--- src/rtl/dram_cmd_scheduler.sv ---
// ============================================================================
// Module   : dram_cmd_scheduler
// Purpose  : In-order DRAM command scheduler with open-row tracking and
//            periodic all-bank refresh.
// Revision : 1.0 - initial release
// ============================================================================
`default_nettype none

module dram_cmd_scheduler #(
  parameter int BGWIDTH    = 2,
  parameter int BANKGROUPS = 2**BGWIDTH,
  parameter int BAWIDTH    = 2,
  parameter int ROWWIDTH   = 16,
  parameter int BL         = 8,
  parameter int T_RCD      = 17,
  parameter int T_RP       = 17,
  parameter int T_WR       = 14,
  parameter int T_RFC      = 34,
  parameter int T_REFI     = 7800
) (
  input  logic                clk,
  input  logic                reset_n,
  input  logic                req_valid,
  output logic                req_ready,
  input  logic                req_write,
  input  logic                req_autopre,
  input  logic [BGWIDTH-1:0]  req_bg,
  input  logic [BAWIDTH-1:0]  req_ba,
  input  logic [ROWWIDTH-1:0] req_row,
  output logic                req_done,
  output logic [18:0]         commands,
  output logic [BGWIDTH-1:0]  bg,
  output logic [BAWIDTH-1:0]  ba,
  output logic [ROWWIDTH-1:0] row
);

  localparam int BANKSPERGROUP = 2**BAWIDTH;
  localparam int c_nbanks      = BANKGROUPS * BANKSPERGROUP;
  localparam int c_idxw        = BGWIDTH + BAWIDTH;

  localparam int c_max_a = (T_REFI > T_RFC) ? T_REFI : T_RFC;
  localparam int c_max_b = ((T_WR + T_RP) > (BL + T_RP)) ? (T_WR + T_RP) : (BL + T_RP);
  localparam int c_max   = (c_max_a > c_max_b) ? c_max_a : c_max_b;
  localparam int c_cntw  = $clog2(c_max + 1);

  localparam logic [c_cntw-1:0] c_refi_reload = c_cntw'(T_REFI - 1);
  localparam logic [c_cntw-1:0] c_wait_rp     = c_cntw'(T_RP - 2);
  localparam logic [c_cntw-1:0] c_wait_rcd    = c_cntw'(T_RCD - 2);
  localparam logic [c_cntw-1:0] c_wait_rfc    = c_cntw'(T_RFC - 1);
  localparam logic [c_cntw-1:0] c_wait_rd     = c_cntw'(BL - 1);
  localparam logic [c_cntw-1:0] c_wait_rda    = c_cntw'(BL + T_RP - 1);
  localparam logic [c_cntw-1:0] c_wait_wr     = c_cntw'(T_WR - 1);
  localparam logic [c_cntw-1:0] c_wait_wra    = c_cntw'(T_WR + T_RP - 1);

  localparam int c_cmd_act = 18;
  localparam int c_cmd_pr  = 7;
  localparam int c_cmd_pra = 6;
  localparam int c_cmd_rd  = 5;
  localparam int c_cmd_rda = 4;
  localparam int c_cmd_ref = 3;
  localparam int c_cmd_wr  = 1;
  localparam int c_cmd_wra = 0;

  typedef enum logic [3:0] {
    ST_IDLE,
    ST_DECIDE,
    ST_PRE,
    ST_WAIT_RP,
    ST_ACT,
    ST_WAIT_RCD,
    ST_COL,
    ST_WAIT_COL,
    ST_REF_PRA,
    ST_WAIT_RP_REF,
    ST_REF,
    ST_WAIT_RFC
  } state_t;

  state_t                r_state;
  logic [c_cntw-1:0]     r_cnt;
  logic [c_cntw-1:0]     r_refi_cnt;
  logic                  r_ref_pending;
  logic [c_nbanks-1:0]   r_open_vld;
  logic [ROWWIDTH-1:0]   r_open_row [c_nbanks];
  logic                  r_req_write;
  logic                  r_req_autopre;
  logic [BGWIDTH-1:0]    r_req_bg;
  logic [BAWIDTH-1:0]    r_req_ba;
  logic [ROWWIDTH-1:0]   r_req_row;
  logic [18:0]           r_commands;
  logic [BGWIDTH-1:0]    r_cmd_bg;
  logic [BAWIDTH-1:0]    r_cmd_ba;
  logic [ROWWIDTH-1:0]   r_cmd_row;
  logic                  r_req_done;

  logic [c_idxw-1:0]     w_idx;
  logic                  w_row_hit;
  logic                  w_any_open;
  logic [c_cntw-1:0]     w_col_wait;

  assign w_idx      = {r_req_bg, r_req_ba};
  assign w_row_hit  = r_open_vld[w_idx] && (r_open_row[w_idx] == r_req_row);
  assign w_any_open = |r_open_vld;

  always_comb begin
    w_col_wait = c_wait_rd;
    case ({r_req_write, r_req_autopre})
      2'b00:   w_col_wait = c_wait_rd;
      2'b01:   w_col_wait = c_wait_rda;
      2'b10:   w_col_wait = c_wait_wr;
      default: w_col_wait = c_wait_wra;
    endcase
  end

  // Gated by reset_n so the handshake is closed for the whole reset window.
  assign req_ready = reset_n && (r_state == ST_IDLE) && !r_ref_pending;
  assign req_done  = r_req_done;
  assign commands  = r_commands;
  assign bg        = r_cmd_bg;
  assign ba        = r_cmd_ba;
  assign row       = r_cmd_row;

  always_ff @(posedge clk or negedge reset_n) begin
    if (!reset_n) begin
      r_state       <= ST_IDLE;
      r_cnt         <= '0;
      r_refi_cnt    <= c_refi_reload;
      r_ref_pending <= 1'b0;
      r_open_vld    <= '0;
      for (int i = 0; i < c_nbanks; i++) begin
        r_open_row[i] <= '0;
      end
      r_req_write   <= 1'b0;
      r_req_autopre <= 1'b0;
      r_req_bg      <= '0;
      r_req_ba      <= '0;
      r_req_row     <= '0;
      r_commands    <= '0;
      r_cmd_bg      <= '0;
      r_cmd_ba      <= '0;
      r_cmd_row     <= '0;
      r_req_done    <= 1'b0;
    end else begin
      r_commands <= '0;
      r_cmd_bg   <= '0;
      r_cmd_ba   <= '0;
      r_cmd_row  <= '0;
      r_req_done <= 1'b0;

      case (r_state)
        ST_IDLE: begin
          if (r_ref_pending) begin
            r_state <= w_any_open ? ST_REF_PRA : ST_REF;
          end else if (req_valid) begin
            r_req_write   <= req_write;
            r_req_autopre <= req_autopre;
            r_req_bg      <= req_bg;
            r_req_ba      <= req_ba;
            r_req_row     <= req_row;
            r_state       <= ST_DECIDE;
          end
        end
        ST_DECIDE: begin
          if (w_row_hit) begin
            r_state <= ST_COL;
          end else if (!r_open_vld[w_idx]) begin
            r_state <= ST_ACT;
          end else begin
            r_state <= ST_PRE;
          end
        end
        ST_PRE: begin
          r_commands[c_cmd_pr] <= 1'b1;
          r_cmd_bg             <= r_req_bg;
          r_cmd_ba             <= r_req_ba;
          r_open_vld[w_idx]    <= 1'b0;
          r_cnt                <= c_wait_rp;
          r_state              <= ST_WAIT_RP;
        end
        ST_WAIT_RP: begin
          if (r_cnt == '0) r_state <= ST_ACT;
          else             r_cnt   <= r_cnt - 1'b1;
        end
        ST_ACT: begin
          r_commands[c_cmd_act] <= 1'b1;
          r_cmd_bg              <= r_req_bg;
          r_cmd_ba              <= r_req_ba;
          r_cmd_row             <= r_req_row;
          r_open_vld[w_idx]     <= 1'b1;
          r_open_row[w_idx]     <= r_req_row;
          r_cnt                 <= c_wait_rcd;
          r_state               <= ST_WAIT_RCD;
        end
        ST_WAIT_RCD: begin
          if (r_cnt == '0) r_state <= ST_COL;
          else             r_cnt   <= r_cnt - 1'b1;
        end
        ST_COL: begin
          if (r_req_write) begin
            if (r_req_autopre) r_commands[c_cmd_wra] <= 1'b1;
            else               r_commands[c_cmd_wr]  <= 1'b1;
          end else begin
            if (r_req_autopre) r_commands[c_cmd_rda] <= 1'b1;
            else               r_commands[c_cmd_rd]  <= 1'b1;
          end
          r_cmd_bg <= r_req_bg;
          r_cmd_ba <= r_req_ba;
          r_cnt    <= w_col_wait;
          r_state  <= ST_WAIT_COL;
        end
        ST_WAIT_COL: begin
          if (r_cnt == '0) begin
            r_req_done <= 1'b1;
            // Autoprecharge closes the bank once its precharge time has elapsed.
            if (r_req_autopre) r_open_vld[w_idx] <= 1'b0;
            r_state <= ST_IDLE;
          end else begin
            r_cnt <= r_cnt - 1'b1;
          end
        end
        ST_REF_PRA: begin
          r_commands[c_cmd_pra] <= 1'b1;
          r_open_vld            <= '0;
          r_cnt                 <= c_wait_rp;
          r_state               <= ST_WAIT_RP_REF;
        end
        ST_WAIT_RP_REF: begin
          if (r_cnt == '0) r_state <= ST_REF;
          else             r_cnt   <= r_cnt - 1'b1;
        end
        ST_REF: begin
          r_commands[c_cmd_ref] <= 1'b1;
          r_ref_pending         <= 1'b0;
          r_cnt                 <= c_wait_rfc;
          r_state               <= ST_WAIT_RFC;
        end
        ST_WAIT_RFC: begin
          if (r_cnt == '0) r_state <= ST_IDLE;
          else             r_cnt   <= r_cnt - 1'b1;
        end
        default: r_state <= ST_IDLE;
      endcase

      // Placed after the FSM so a fresh expiry wins over a same-cycle REF clear.
      if (r_refi_cnt == '0) begin
        r_refi_cnt    <= c_refi_reload;
        r_ref_pending <= 1'b1;
      end else begin
        r_refi_cnt <= r_refi_cnt - 1'b1;
      end
    end
  end

endmodule

`default_nettype wire

--- config.mk ---
export PLATFORM = asap7
export DESIGN_NAME = dram_cmd_scheduler
export DESIGN_NICKNAME = d
export VERILOG_FILES = /design/src/rtl/dram_cmd_scheduler.sv
export SDC_FILE = /design/constraint.sdc
export NUM_CORES = 1
export LEC_CHECK = 0
export BUFFER_PORTS_ARGS = -buffer_cell BUFx2_ASAP7_75t_R
export CORE_MARGIN = 2.5
export CORE_UTILIZATION = 45
export CORNER = BC
export DETAILED_ROUTE_END_ITERATION = 12
export GPL_ROUTABILITY_DRIVEN = 1
export GPL_TIMING_DRIVEN = 0
export PLACE_DENSITY = 0.66
export SYNTH_ARGS = -nofsm -noshare
export SYNTH_HDL_FRONTEND = slang
export SYNTH_SLANG_ARGS = --single-unit
--- constraint.sdc ---
# times in ps, capacitances in fF
create_clock -name clk -period 390 [get_ports clk]
set_input_delay 19.5 -clock clk [delete_from_list [all_inputs] [get_ports clk]]
set_output_delay 19.5 -clock clk [all_outputs]
set_load 0.5 [all_outputs]
== After elaboration in Yosys (flattened, before gate mapping) ==
Cells that the tools add are included.

* Flip-flop bits (word level): 354
* Input port bits: 25
* Output and inout bits: 41
* Word-level logic and storage cells: 130

* $add $sub $neg: 2
* $lt $le $gt $ge: 4
* Eq/ne operators: 22
* Multiplexer cells: 44
* Bitwise operators: 5
* Reductions and logical operators: 22

{| class="wikitable"
|+ Operator list
! kind !! count
|-
| 256-bit bitwise mux || 1
|-
| 16-bit 2-to-1 mux || 6
|-
| 16-bit binary-select mux with 4-bit select || 1
|-
| 16-bit demux with 4-bit select || 1
|-
| 16-bit one-hot mux with 4 select lines || 1
|-
| 13-bit one-hot mux with 4 select lines || 1
|-
| 4-bit one-hot mux with 11 select lines || 1
|-
| 4-bit 2-to-1 mux || 7
|-
| 13-bit logical NOT || 2
|-
| 13-bit 2-to-1 mux || 2
|-
| 13-bit by 1-bit subtractor with 13-bit output, second input constant || 2
|-
| 16-bit AND || 1
|-
| 16-bit equality test || 1
|-
| 4-bit by 3-bit equality test with 1-bit output, second input constant || 4
|-
| 4-bit equality test, second input constant || 4
|-
| 16-bit inverter || 1
|-
| 16-bit bitwise OR || 1
|-
| 16-bit OR reduction || 1
|-
| 5-bit one-hot mux with 3 select lines || 1
|-
| 2-bit 2-to-1 mux || 7
|-
| 1-bit 2-to-1 mux || 12
|-
| 2-bit != test, second input constant || 6
|-
| 4-bit by 2-bit equality test with 1-bit output, second input constant || 2
|-
| 4-bit nonzero test || 2
|-
| other kinds (25) || 31
|}

== Logic depth before layout (Yosys ltp) ==
Gate-level depths: netlist of run 1.

* Depth after elaboration: 9
* Mapped depth: 12
* Mapped depth without buffers: 9

== Least setup slack after synthesis of run 1 ==
No wires, ideal clock.

* Path kind: register to register
* Start point: register r_req_ba[1]
* End point: register r_state[2]
* Setup time: 15.3 ps
* Arrival time: 270.8 ps
* Required time: 374.7 ps
* Path slack: 103.9 ps
* Cell stages (with the launch flop): 11
* Path buffers: 1
* Cells stage by stage: DFFASRHQNx1 > INVx3 > AND2x4 > BUFx3 > OA211x2 > OR5x1 > AND3x1 > OR4x1 > OR5x1 > OR3x1 > AOI221x1

* Word-level cells in the longest chain between the ends: 8
* Elaborated cells between the ends (all ways): 11
* Those cells by class: eq/ne: 1; mux: 8; bitwise: 1; reduce/logical: 1

{| class="wikitable"
|+ Ends and longest elaborated chain
! what !! line !! source
|-
| from (decl) || 88 || <nowiki>logic [BAWIDTH-1:0] r_req_ba;</nowiki>
|-
| from (signal assigned) || 158 || <nowiki>r_req_ba <= req_ba;</nowiki>
|-
| 4-bit inverter with 5-bit output (not written as such) || 102 || <nowiki>assign w_row_hit = r_open_vld[w_idx] && (r_open_row[w_idx] == r_req_row);</nowiki>
|-
| 16-bit binary-select mux with 4-bit select || 102 ||
|-
| 16-bit 2-to-1 mux (not written as such) (2 in series) || 102 ||
|-
| 16-bit equality test || 102 ||
|-
| 1-bit logical AND || 102 ||
|-
| 4-bit 2-to-1 mux * || 164 || <nowiki>if (w_row_hit) begin</nowiki>
|-
| 4-bit one-hot mux with 11 select lines * || 150 || <nowiki>case (r_state)</nowiki>
|-
| to (signal assigned) || 153 || <nowiki>r_state <= w_any_open ? ST_REF_PRA : ST_REF;</nowiki>
|-
| to (decl) || 79 || <nowiki>state_t r_state;</nowiki>
|}

Mark *: on every way between the ends. The rest lies on a longest branch, timed or not. The select of a mux whose other input is x is not followed.
A chain may end at the register's enable or synchronous reset.

== Final worst setup path of run 1 ==
Ends and elaborated chain as after synthesis.

==> results.yml, run 1 <==
grt:
  grt_pass1_vias: 17500
  grt_pass1_wl_microns: 10500
  track_usage_pct: 9.31
  globalRouteOverflowTotal: 0
  grt_max_degree: 104
pwr:
  ir_worst_vdd_mv: 3.42
  power.density_nw_per_um2: 6150
  power.leakage_nw: 174
clock_tree:
  clock_sinks: 354
  cts_buffer_depth: 3
  clk_pin_slew_worst_paths_ps: 15
  h-tree-depth: 1
  worstSkewPairLatency_ps: 72
  numCtsBuffers: 20
  cts_tree: "built"
  root_buffer: "BUFx8"
sta:
  finClkSkew_ps: 7.52
  timing.slew.headroom_pct: -3.65
  drv_slew: 19
  holdWs_ps: 5.42
  hold_violations: 0
  rsz0062_at_grt: "false"
  clock.fmax_ghz: 3.01
  period_minus_slack_ps: 333
  setup_viol: 0
  timing.final.crit_share_pct: 85.3
  tightest_slew_ps: 332
setup_path:
  critPathKind: "reg2reg"
  critPathMostFrequentCell: "OR5x1"
  worst_ep_required_time_ps: 447
  cp_max_fo: 10
  crit_family: "simple AND/OR/NAND/NOR gates"
  rr_worst_depth: 10
  cp.arrival_ps: 389
  critPathSlowestCell: "DFFASRHQNx1"
  timing.rr.start: "r_req_ba[1]$_DFFE_PN0P_"
  cp_num_buf_inv: 2
  cp-end-kind: "register"
  startpoint_type: "register"
  r2r_slack_ps: 57
  r2r_end: "r_state[2]$_DFFE_PN0P_"
  path_cells: "INVx3 > AND2x4 > BUFx3 > OA211x2 > OR5x1 > AND3x1 > OR4x1 > OR5x1 > OR3x1 > AOI221x1"
  cpPeakStageDelay_ps: 61
synthesis:
  synth-compound-area-share_pct: 20.1
  synthAdderAreaFrac_pct: 0
  ys_async_sr_fraction_pct: 100
  avgSynthCellArea_sq_um: 0.147
  synth_comb_area_leader: "simple AND/OR/NAND/NOR gates"
  syn_area_sq_um: 274
  synthCells: 1861
  synth-seq-cells: 354
  ys.flop_type: "DFFASRHQNx1"
  ys_types: 40
  ys_warn_count: 1
  synthSimpleGateAreaFrac_pct: 22.9
  ys_seq_area_share_pct: 48.9
  synthXorXnorAreaFrac_pct: 1.40
die:
  core_sq_um: 598
  die_area_sq_um: 881
  num_io_pins: 66
  fp-row-count: 90
  die_h_microns: 29.7
  initial_core_util_pct: 45.8
  die_w_microns: 29.7
route:
  drt-m2-wl_microns: 2520
  routed-wl-m3_microns: 3560
  drtPass1Iterations: 4
  avgViaCountPerCell: 7.68
  wl_m4_microns: 808
  ant_nets: 0
  finalWirelength_microns: 7080
  vias: 19800
  wl_per_cell_microns: 2.74
  drt-initial-drc-count: 456
  post-route-drc-count: 0
placed_design:
  dpl.hpwl_microns: 5070
  gp_congestion: 0.598
  dp_cells: 2461
  place_area_sq_um: 301
  io_buffers: 54
layout:
  area_delta_synth_final_pct: 14.9
  final_nets: 2416
  fin_util_pct: 52.7
  final_area_sq_um: 315
  drive_gt1_share_pct: 30.5
  fin_cells: 2583
  diodes: 0
  layout_common_cells: "354 x DFFASRHQNx1, 354 x TIEHIx1, 314 x NAND2x1, 289 x BUFx2, 183 x AOI21x1"
outcome:
  status: "finished, violations left"
  violations: "slew limit"
worst_hold_path:
  hold_path_startpoint: "req_autopre"
  holdPathEnd: "r_req_autopre$_DFFE_PN0P_"
  hold_path_depth: 6
  hold_path.class: "in2reg"
job:
  maxCapViolCount: 0
[logic make-up after synthesis]
kind of cell           count (synthesis)
AND/OR/NAND/NOR                      701
AO/OA/AOI/OAI                        496
flip-flops                           354
buffers and inverters                284
XOR/XNOR                              24
other                                  2
[how the worst max path moves through the flow]
| stage | startpoint | to | depth (start not counted) |
|---|---|---|---|
| detailed placement | r_req_ba[1]$_DFFE_PN0P_ | r_state[2]$_DFFE_PN0P_ | 10 |
| global placement | reset_n | r_refi_cnt[10]$_DFF_PN1_ | 1 |
| CTS | r_req_ba[1]$_DFFE_PN0P_ | r_state[2]$_DFFE_PN0P_ | 10 |
| finish | r_req_ba[1]$_DFFE_PN0P_ | r_state[2]$_DFFE_PN0P_ | 10 |
| floorplan | r_req_ba[1]$_DFFE_PN0P_ | r_state[2]$_DFFE_PN0P_ | 10 |
| global route | r_req_ba[1]$_DFFE_PN0P_ | r_state[2]$_DFFE_PN0P_ | 10 |
[flip-flops by register name, summed over array words and instances (netlist names), 2 cells and up]
signal      count
r_req_row      16
r_open_vld     16
commands        8
bg              2
r_open_row    256
r_refi_cnt     13
r_state         4
row            16
r_cnt          13
r_req_bg        2
ba              2
r_req_ba        2
[per-layer routing]
metal / share of wire [%] / vias up / GRT usage [%]
M1: - / 6911 / -
M5: 2.6 / 2 / 1.73
M7: 0 / - / 0
M2: 36 / 11400 / 22.0
M6: 0 / 0 / 0
M4: 11 / 124 / 1.65
M3: 50 / 1371 / 19.7
[synth_stat cells, types with 23 or more instances]
cell           n  share of area [%]
DFFASRHQNx1  354                 49
NAND2x1      314                 10
AOI21x1      183                7.8
BUFx2        148                3.9
AND2x2       143                4.6
INVx1        111                1.8
OA21x2       110                4.1
AND3x1        96                3.1
AO21x1        86                2.7
OA211x2       61                2.6
NOR2x1        54                1.7
OR3x1         45                1.4
AO33x2        36                1.9
OR4x1         23               0.86
[what timing repair did]
item,in CTS,in global routing
setup buffers,0,0
hold buffers,88,0
endpoints found under the setup margin,0,0
hold endpoints to repair,92,0
[tightest hold or removal path, delay by kind of cell]
kind | cells | cell delay [ps]
buffers and inverters | 4 | 46
AOI/OAI and AO/OA | 1 | 12
and+or+nand+nor | 1 | 10
[final cells by class]
type / count / area [sq um]
Multi-Input combinational cell: 1221 / 122
Sequential cell: 354 / 134
Tap cell: 180 / 5.25
Buffer: 170 / 13.2
Inverter: 114 / 5.09
Tie cell: 365 / 16.0
Clock buffer: 29 / 7.77
Fill cell: 3101 / 283
Timing Repair Buffer: 145 / 11.6
Clock inverter: 5 / 0.452
[where the power goes]
| part | internal, mW | leakage [nW] | total [mW] | switching, mW |
|---|---|---|---|---|
| sequential | 0.784 | 36.4 | 0.784 | 0 |
| combinational | 0.0223 | 130 | 0.0901 | 0.0677 |
| clock | 0.566 | 8.01 | 1.06 | 0.499 |
| total | 1.37 | 174 | 1.94 | 0.566 |
[stage by stage]
stage | power [mW] | setup WS (ps) | setup TNS (ps)
finish | 1.94 | 57.3 | 0
global route | 1.99 | 47.8 | 0
CTS | 1.94 | 59.3 | 0
detailed placement | 0.879 | 60.7 | 0
global placement | 0.878 | -277 | -34852
floorplan | 0.840 | 104 | 0
(Power assumes the default switching activity.)
==> run 2, diff against run 1 <==
Clock period 390 ps to 330 ps, I/O delays scaled along.
==> results.yml, run 2 (synthesis gave the netlist of run 1 again) <==
pwr:
  p_clk_share_pct: 54.9
  ir_worst_vdd_mv: 4.04
  power.switching_mw: 0.671
  power_switching_share_pct: 29.3
  p_comb_share_pct: 4.6
  power.leakage_nw: 175
  power_frac_seq_pct: 40.4
  power.density_nw_per_um2: 7270
  intPower_mw: 1.62
layout:
  multi_input_area_sq_um: 122
  area_delta_synth_final_pct: 15.1
  largest_reg_flops: 256
  diodes: 0
  layout_common_cells: "354 x DFFASRHQNx1, 354 x TIEHIx1, 314 x NAND2x1, 289 x BUFx2, 183 x AOI21x1"
  final_nets: 2419
  fillCellCount: 3097
  seq_area_sq_um: 134
  fin_cells: 2586
  top_register: "r_open_row"
  drive_gt1_share_pct: 30.5
  final_area_sq_um: 316
clock_tree:
  h-tree-depth: 1
  root_buffer: "BUFx8"
  clk_pin_slew_worst_paths_ps: 15
  worstSkewPairLatency_ps: 73
  numCtsBuffers: 20
  cts_buffer_depth: 3
  cts_tree: "built"
  clock_sinks: 354
grt:
  grt_pass1_vias: 17500
  grt_max_degree: 104
  grt_pass1_wl_microns: 10500
  track_usage_pct: 9.31
  globalRouteOverflowTotal: 0
die:
  num_io_pins: 66
  initial_core_util_pct: 45.8
  die_w_microns: 29.7
  die_h_microns: 29.7
  die_area_sq_um: 881
  core_sq_um: 598
  fp-row-count: 90
setup_path:
  cp-end-kind: "register"
  worst_ep_required_time_ps: 387
  startpoint_type: "register"
  cp_max_fo: 10
  r2r_slack_ps: 7
  critPathKind: "reg2reg"
  cp.arrival_ps: 380
route:
  avgViaCountPerCell: 7.62
  post-route-drc-count: 0
  ant_nets: 0
  drt-initial-drc-count: 427
  finalWirelength_microns: 7050
  drtPass1Iterations: 4
  wl_per_cell_microns: 2.73
  vias: 19700
placed_design:
  dp_cells: 2461
  gp_congestion: 0.598
  io_buffers: 54
  dpl.hpwl_microns: 5070
  place_area_sq_um: 301
sta:
  drv_slew: 71
  timing.slew.headroom_pct: -16.3
  setup_viol: 0
  tightest_slew_ps: 372
  period_minus_slack_ps: 323
  hold_violations: 0
  clock.fmax_ghz: 3.10
  final.setup.tns_ps: 0
  timing.final.crit_share_pct: 97.9
  rsz0062_at_grt: "false"
  finClkSkew_ps: 7.89
outcome:
  violations: "slew limit"
  status: "finished, violations left"
worst_hold_path:
  hold_path.class: "in2reg"
job:
  maxCapViolCount: 0
==> run 2: layout make-up <==
class / count / share of cell area [%]
plain buffers: 169 / 4.17
clock buffers: 29 / 2.46
clock inverters: 5 / 0.143
inverters: 114 / 1.62
multi-input cells: 1221 / 38.6
flip-flops and latches: 354 / 42.5
well taps: 180 / 1.66
tie cells: 365 / 5.06
repair buffers: 149 / 3.81
==> run 2: power by group through the flow <==
stage                     logic [mW]  registers (mW)  clock network [mW]
final                          0.106           0.927                1.26
after global routing           0.114           0.925                1.31
after CTS                      0.104           0.928                1.26
after detailed placement      0.0871           0.952                   0
after global placement        0.0805           0.957                   0
after floorplan               0.0410           0.951                   0
==> run 2: metal layers <==
layer,vias to the layer above,wire (microns),global-route usage [%]
M1,6917,-,-
M2,11400,2510,22.1
M3,1310,3550,19.7
M4,130,806,1.64
M5,2,182,1.71
M6,0,0,0
M7,-,0,0
==> run 2: final timing paths <==
kind | from | endpoint | depth (start not counted)
setup / recovery | r_req_bg[0]$_DFFE_PN0P_ | r_state[2]$_DFFE_PN0P_ | 10
hold / removal | req_row[6] | r_req_row[6]$_DFFE_PN0P_ | 6
setup reg to reg | r_req_bg[0]$_DFFE_PN0P_ | r_state[2]$_DFFE_PN0P_ | 10
hold reg to reg | r_refi_cnt[0]$_DFF_PN1_ | r_refi_cnt[0]$_DFF_PN1_ | 0
max in group asynchronous | reset_n | r_refi_cnt[4]$_DFF_PN1_ | 6
min in group asynchronous | reset_n | row[7]$_DFF_PN0_ | 6
==> run 2: stage by stage <==
stage | util, % | power (mW) | hold WS [ps] | setup WS, ps
after floorplan | - | 0.992 | -9.29 | 43.9
after global placement | 50.0 | 1.04 | 31.3 | -334
after detailed placement | 50.2 | 1.04 | 25.9 | 0.736
after CTS | 52.7 | 2.30 | 0.468 | 0.119
after global routing | 52.7 | 2.35 | 0.437 | 0.980
final | 52.7 | 2.29 | 3.47 | 7.07
==> run 2: what timing repair did <==
item,CTS,global route
setup buffers,1,1
setup endpoints to repair,1,1
hold endpoints to repair,107,0
hold buffers,90,0
==> run 2: worst max-delay path, stage by stage (launching register included) <==
cell and delay, ps:
DFFASRHQNx1 54, BUFx6f 23, AND2x2 19, BUFx3 21, OA211x2 30, OR5x1 37, AND3x1 16, OR4x1 28
OR5x1 33, OR3x1 26, AOI221x1 13
==> run 3, diff against run 2 <==
Settings changed: BUFFER_PORTS_ARGS -buffer_cell BUFx2_ASAP7_75t_R to default, DONT_BUFFER_PORTS from default to 1, PLACE_DENSITY 0.66 to 0.65.
==> results.yml, run 3 (synthesis gave the netlist of run 1 again) <==
outcome:
  status: "finished clean"
setup_path:
  cp-end-kind: "register"
  rr_worst_depth: 10
  timing.rr.start: "r_req_ba[1]$_DFFE_PN0P_"
  worst_ep_required_time_ps: 385
  critical_path.startpoint: "r_req_ba[1]$_DFFE_PN0P_"
  cp-endpoint: "r_state[2]$_DFFE_PN0P_"
  startpoint_type: "register"
  path_cells: "BUFx6f > AND2x2 > BUFx2 > OA211x2 > OR4x1 > AO21x1 > XNOR2x2 > OR5x1 > OR3x1 > AOI221x1"
  cp.arrival_ps: 380
  critPathSlowestCell: "DFFASRHQNx1"
  cpPeakStageDelay_ps: 56
  cp_max_fo: 12
  critPathKind: "reg2reg"
  r2r_end: "r_state[2]$_DFFE_PN0P_"
  r2r_slack_ps: 4
sta:
  timing.slew.headroom_pct: 22.8
  timing.final.crit_share_pct: 98.8
  tightest_slew_ps: 247
  clock.fmax_ghz: 3.07
  hold_violations: 0
  drv_slew: 0
  final.setup.tns_ps: 0
  setup_viol: 0
  worst_slack_ps: 4.11
  rsz0062_at_grt: "false"
  period_minus_slack_ps: 326
  holdWs_ps: 3.44
  finClkSkew_ps: 9.13
job:
  maxCapViolCount: 0
layout:
  top_register: "r_open_row"
  seq_area_sq_um: 134
  fin_cells: 2563
  final_nets: 2395
  multi_input_area_sq_um: 122
  final_area_sq_um: 314
  diodes: 0
  largest_reg_flops: 256
  fillCellCount: 3118
  layout_common_cells: "354 x DFFASRHQNx1, 354 x TIEHIx1, 314 x NAND2x1, 267 x BUFx2, 183 x AOI21x1"
  fin_util_pct: 52.5
  area_delta_synth_final_pct: 14.5
  drive_gt1_share_pct: 29.9
route:
  ant_nets: 0
  finalWirelength_microns: 7210
  post-route-drc-count: 0
  drtPass1Iterations: 4
  vias: 19800
  wl_per_cell_microns: 2.81
  avgViaCountPerCell: 7.72
  drt-initial-drc-count: 528
grt:
  grt_use_m2_pct: 22.1
  m3_usage_pct: 20.0
  globalRouteOverflowTotal: 0
  grt_pass1_wl_microns: 10500
  grt_pass1_vias: 17300
  grt_busiest_layer: "M2"
  grt_max_degree: 182
  use_m4_pct: 1.86
  track_usage_pct: 9.44
pwr:
  ir_worst_vdd_mv: 4.35
  finalPower_mw: 2.30
  power.density_nw_per_um2: 7310
  power.leakage_nw: 174
clock_tree:
  clk_pin_slew_worst_paths_ps: 15
  numCtsBuffers: 20
  cts_buffer_depth: 3
  h-tree-depth: 1
  clock_sinks: 354
  root_buffer: "BUFx8"
  worstSkewPairLatency_ps: 73
  cts_tree: "built"
die:
  num_io_pins: 66
  die_h_microns: 29.7
  core_sq_um: 598
  die_w_microns: 29.7
  die_area_sq_um: 881
  initial_core_util_pct: 45.8
  fp-row-count: 90
placed_design:
  place_area_sq_um: 296
  gp_congestion: 0.593
  place_ws_ps: 1.59
  dpl.hpwl_microns: 5050
  io_buffers: 0
  dp_cells: 2406
worst_hold_path:
  hold_path.class: "in2async"
-- run 3: cell types whose count changed in the layout (fill, tap and decap cells not counted) --
cell,previous run,this run
INVx4,0,2
BUFx8,9,7
INVx5,4,2
BUFx24,1,3
BUFx16f,20,18
BUFx2,289,267
BUFx12,3,4
-- run 3: metal layers --
| metal | wire length [microns] | part of all wire [%] |
|---|---|---|
| M7 | 0 | 0 |
| M3 | 3650 | 51 |
| M4 | 789 | 11 |
| M2 | 2570 | 36 |
| M6 | 0 | 0 |
| M5 | 204 | 2.8 |
-- run 3: where the power goes --
group	total [mW]	switching [mW]	internal, mW
Combinational	0.102	0.0793	0.0228
Clock	1.27	0.589	0.679
Sequential	0.927	0	0.927
-- run 3: cell type report --
type | instances | area share [%]
Tap cell | 180 | 1.67
Sequential cell | 354 | 42.7
Clock buffer | 30 | 2.52
Multi-Input combinational cell | 1221 | 38.7
Timing Repair Buffer | 126 | 3.34
Tie cell | 365 | 5.08
Buffer | 168 | 4.16
Inverter | 114 | 1.62
Clock inverter | 5 | 0.135
-- run 3: worst min path at each step --
stage                 from                     endpoint  slack, ps  cells after the start
3_3_place_gp   req_row[13]    r_req_row[13]$_DFFE_PN0P_         20                      1
3_5_place_dp    req_row[4]     r_req_row[4]$_DFFE_PN0P_         20                      1
5_1_grt          req_valid      r_req_write$_DFFE_PN0P_        0.6                      5
4_1_cts         req_row[0]     r_req_row[0]$_DFFE_PN0P_          1                      6
2_1_floorplan      reset_n      r_refi_cnt[0]$_DFF_PN1_         -9                      0
6_report           reset_n  r_open_row[251]$_DFFE_PN0P_          3                      5
-- run 3: worst max-delay path, delay by kind of cell, from the launching register on --
family | cells | cell delay [ps]
AND/OR/NAND/NOR | 4 | 114
AO/OA/AOI/OAI | 3 | 63
flip-flops | 1 | 56
buffers and inverters | 2 | 51
XOR/XNOR | 1 | 19
-- run 3: timing repair --
action | in CTS | in global routing
gates cloned | 0 | 0
setup endpoints to repair | 1 | 1
hold buffers | 120 | 0
endpoints found under the hold margin | 197 | 0
pin swaps | 0 | 0
setup buffers | 1 | 2
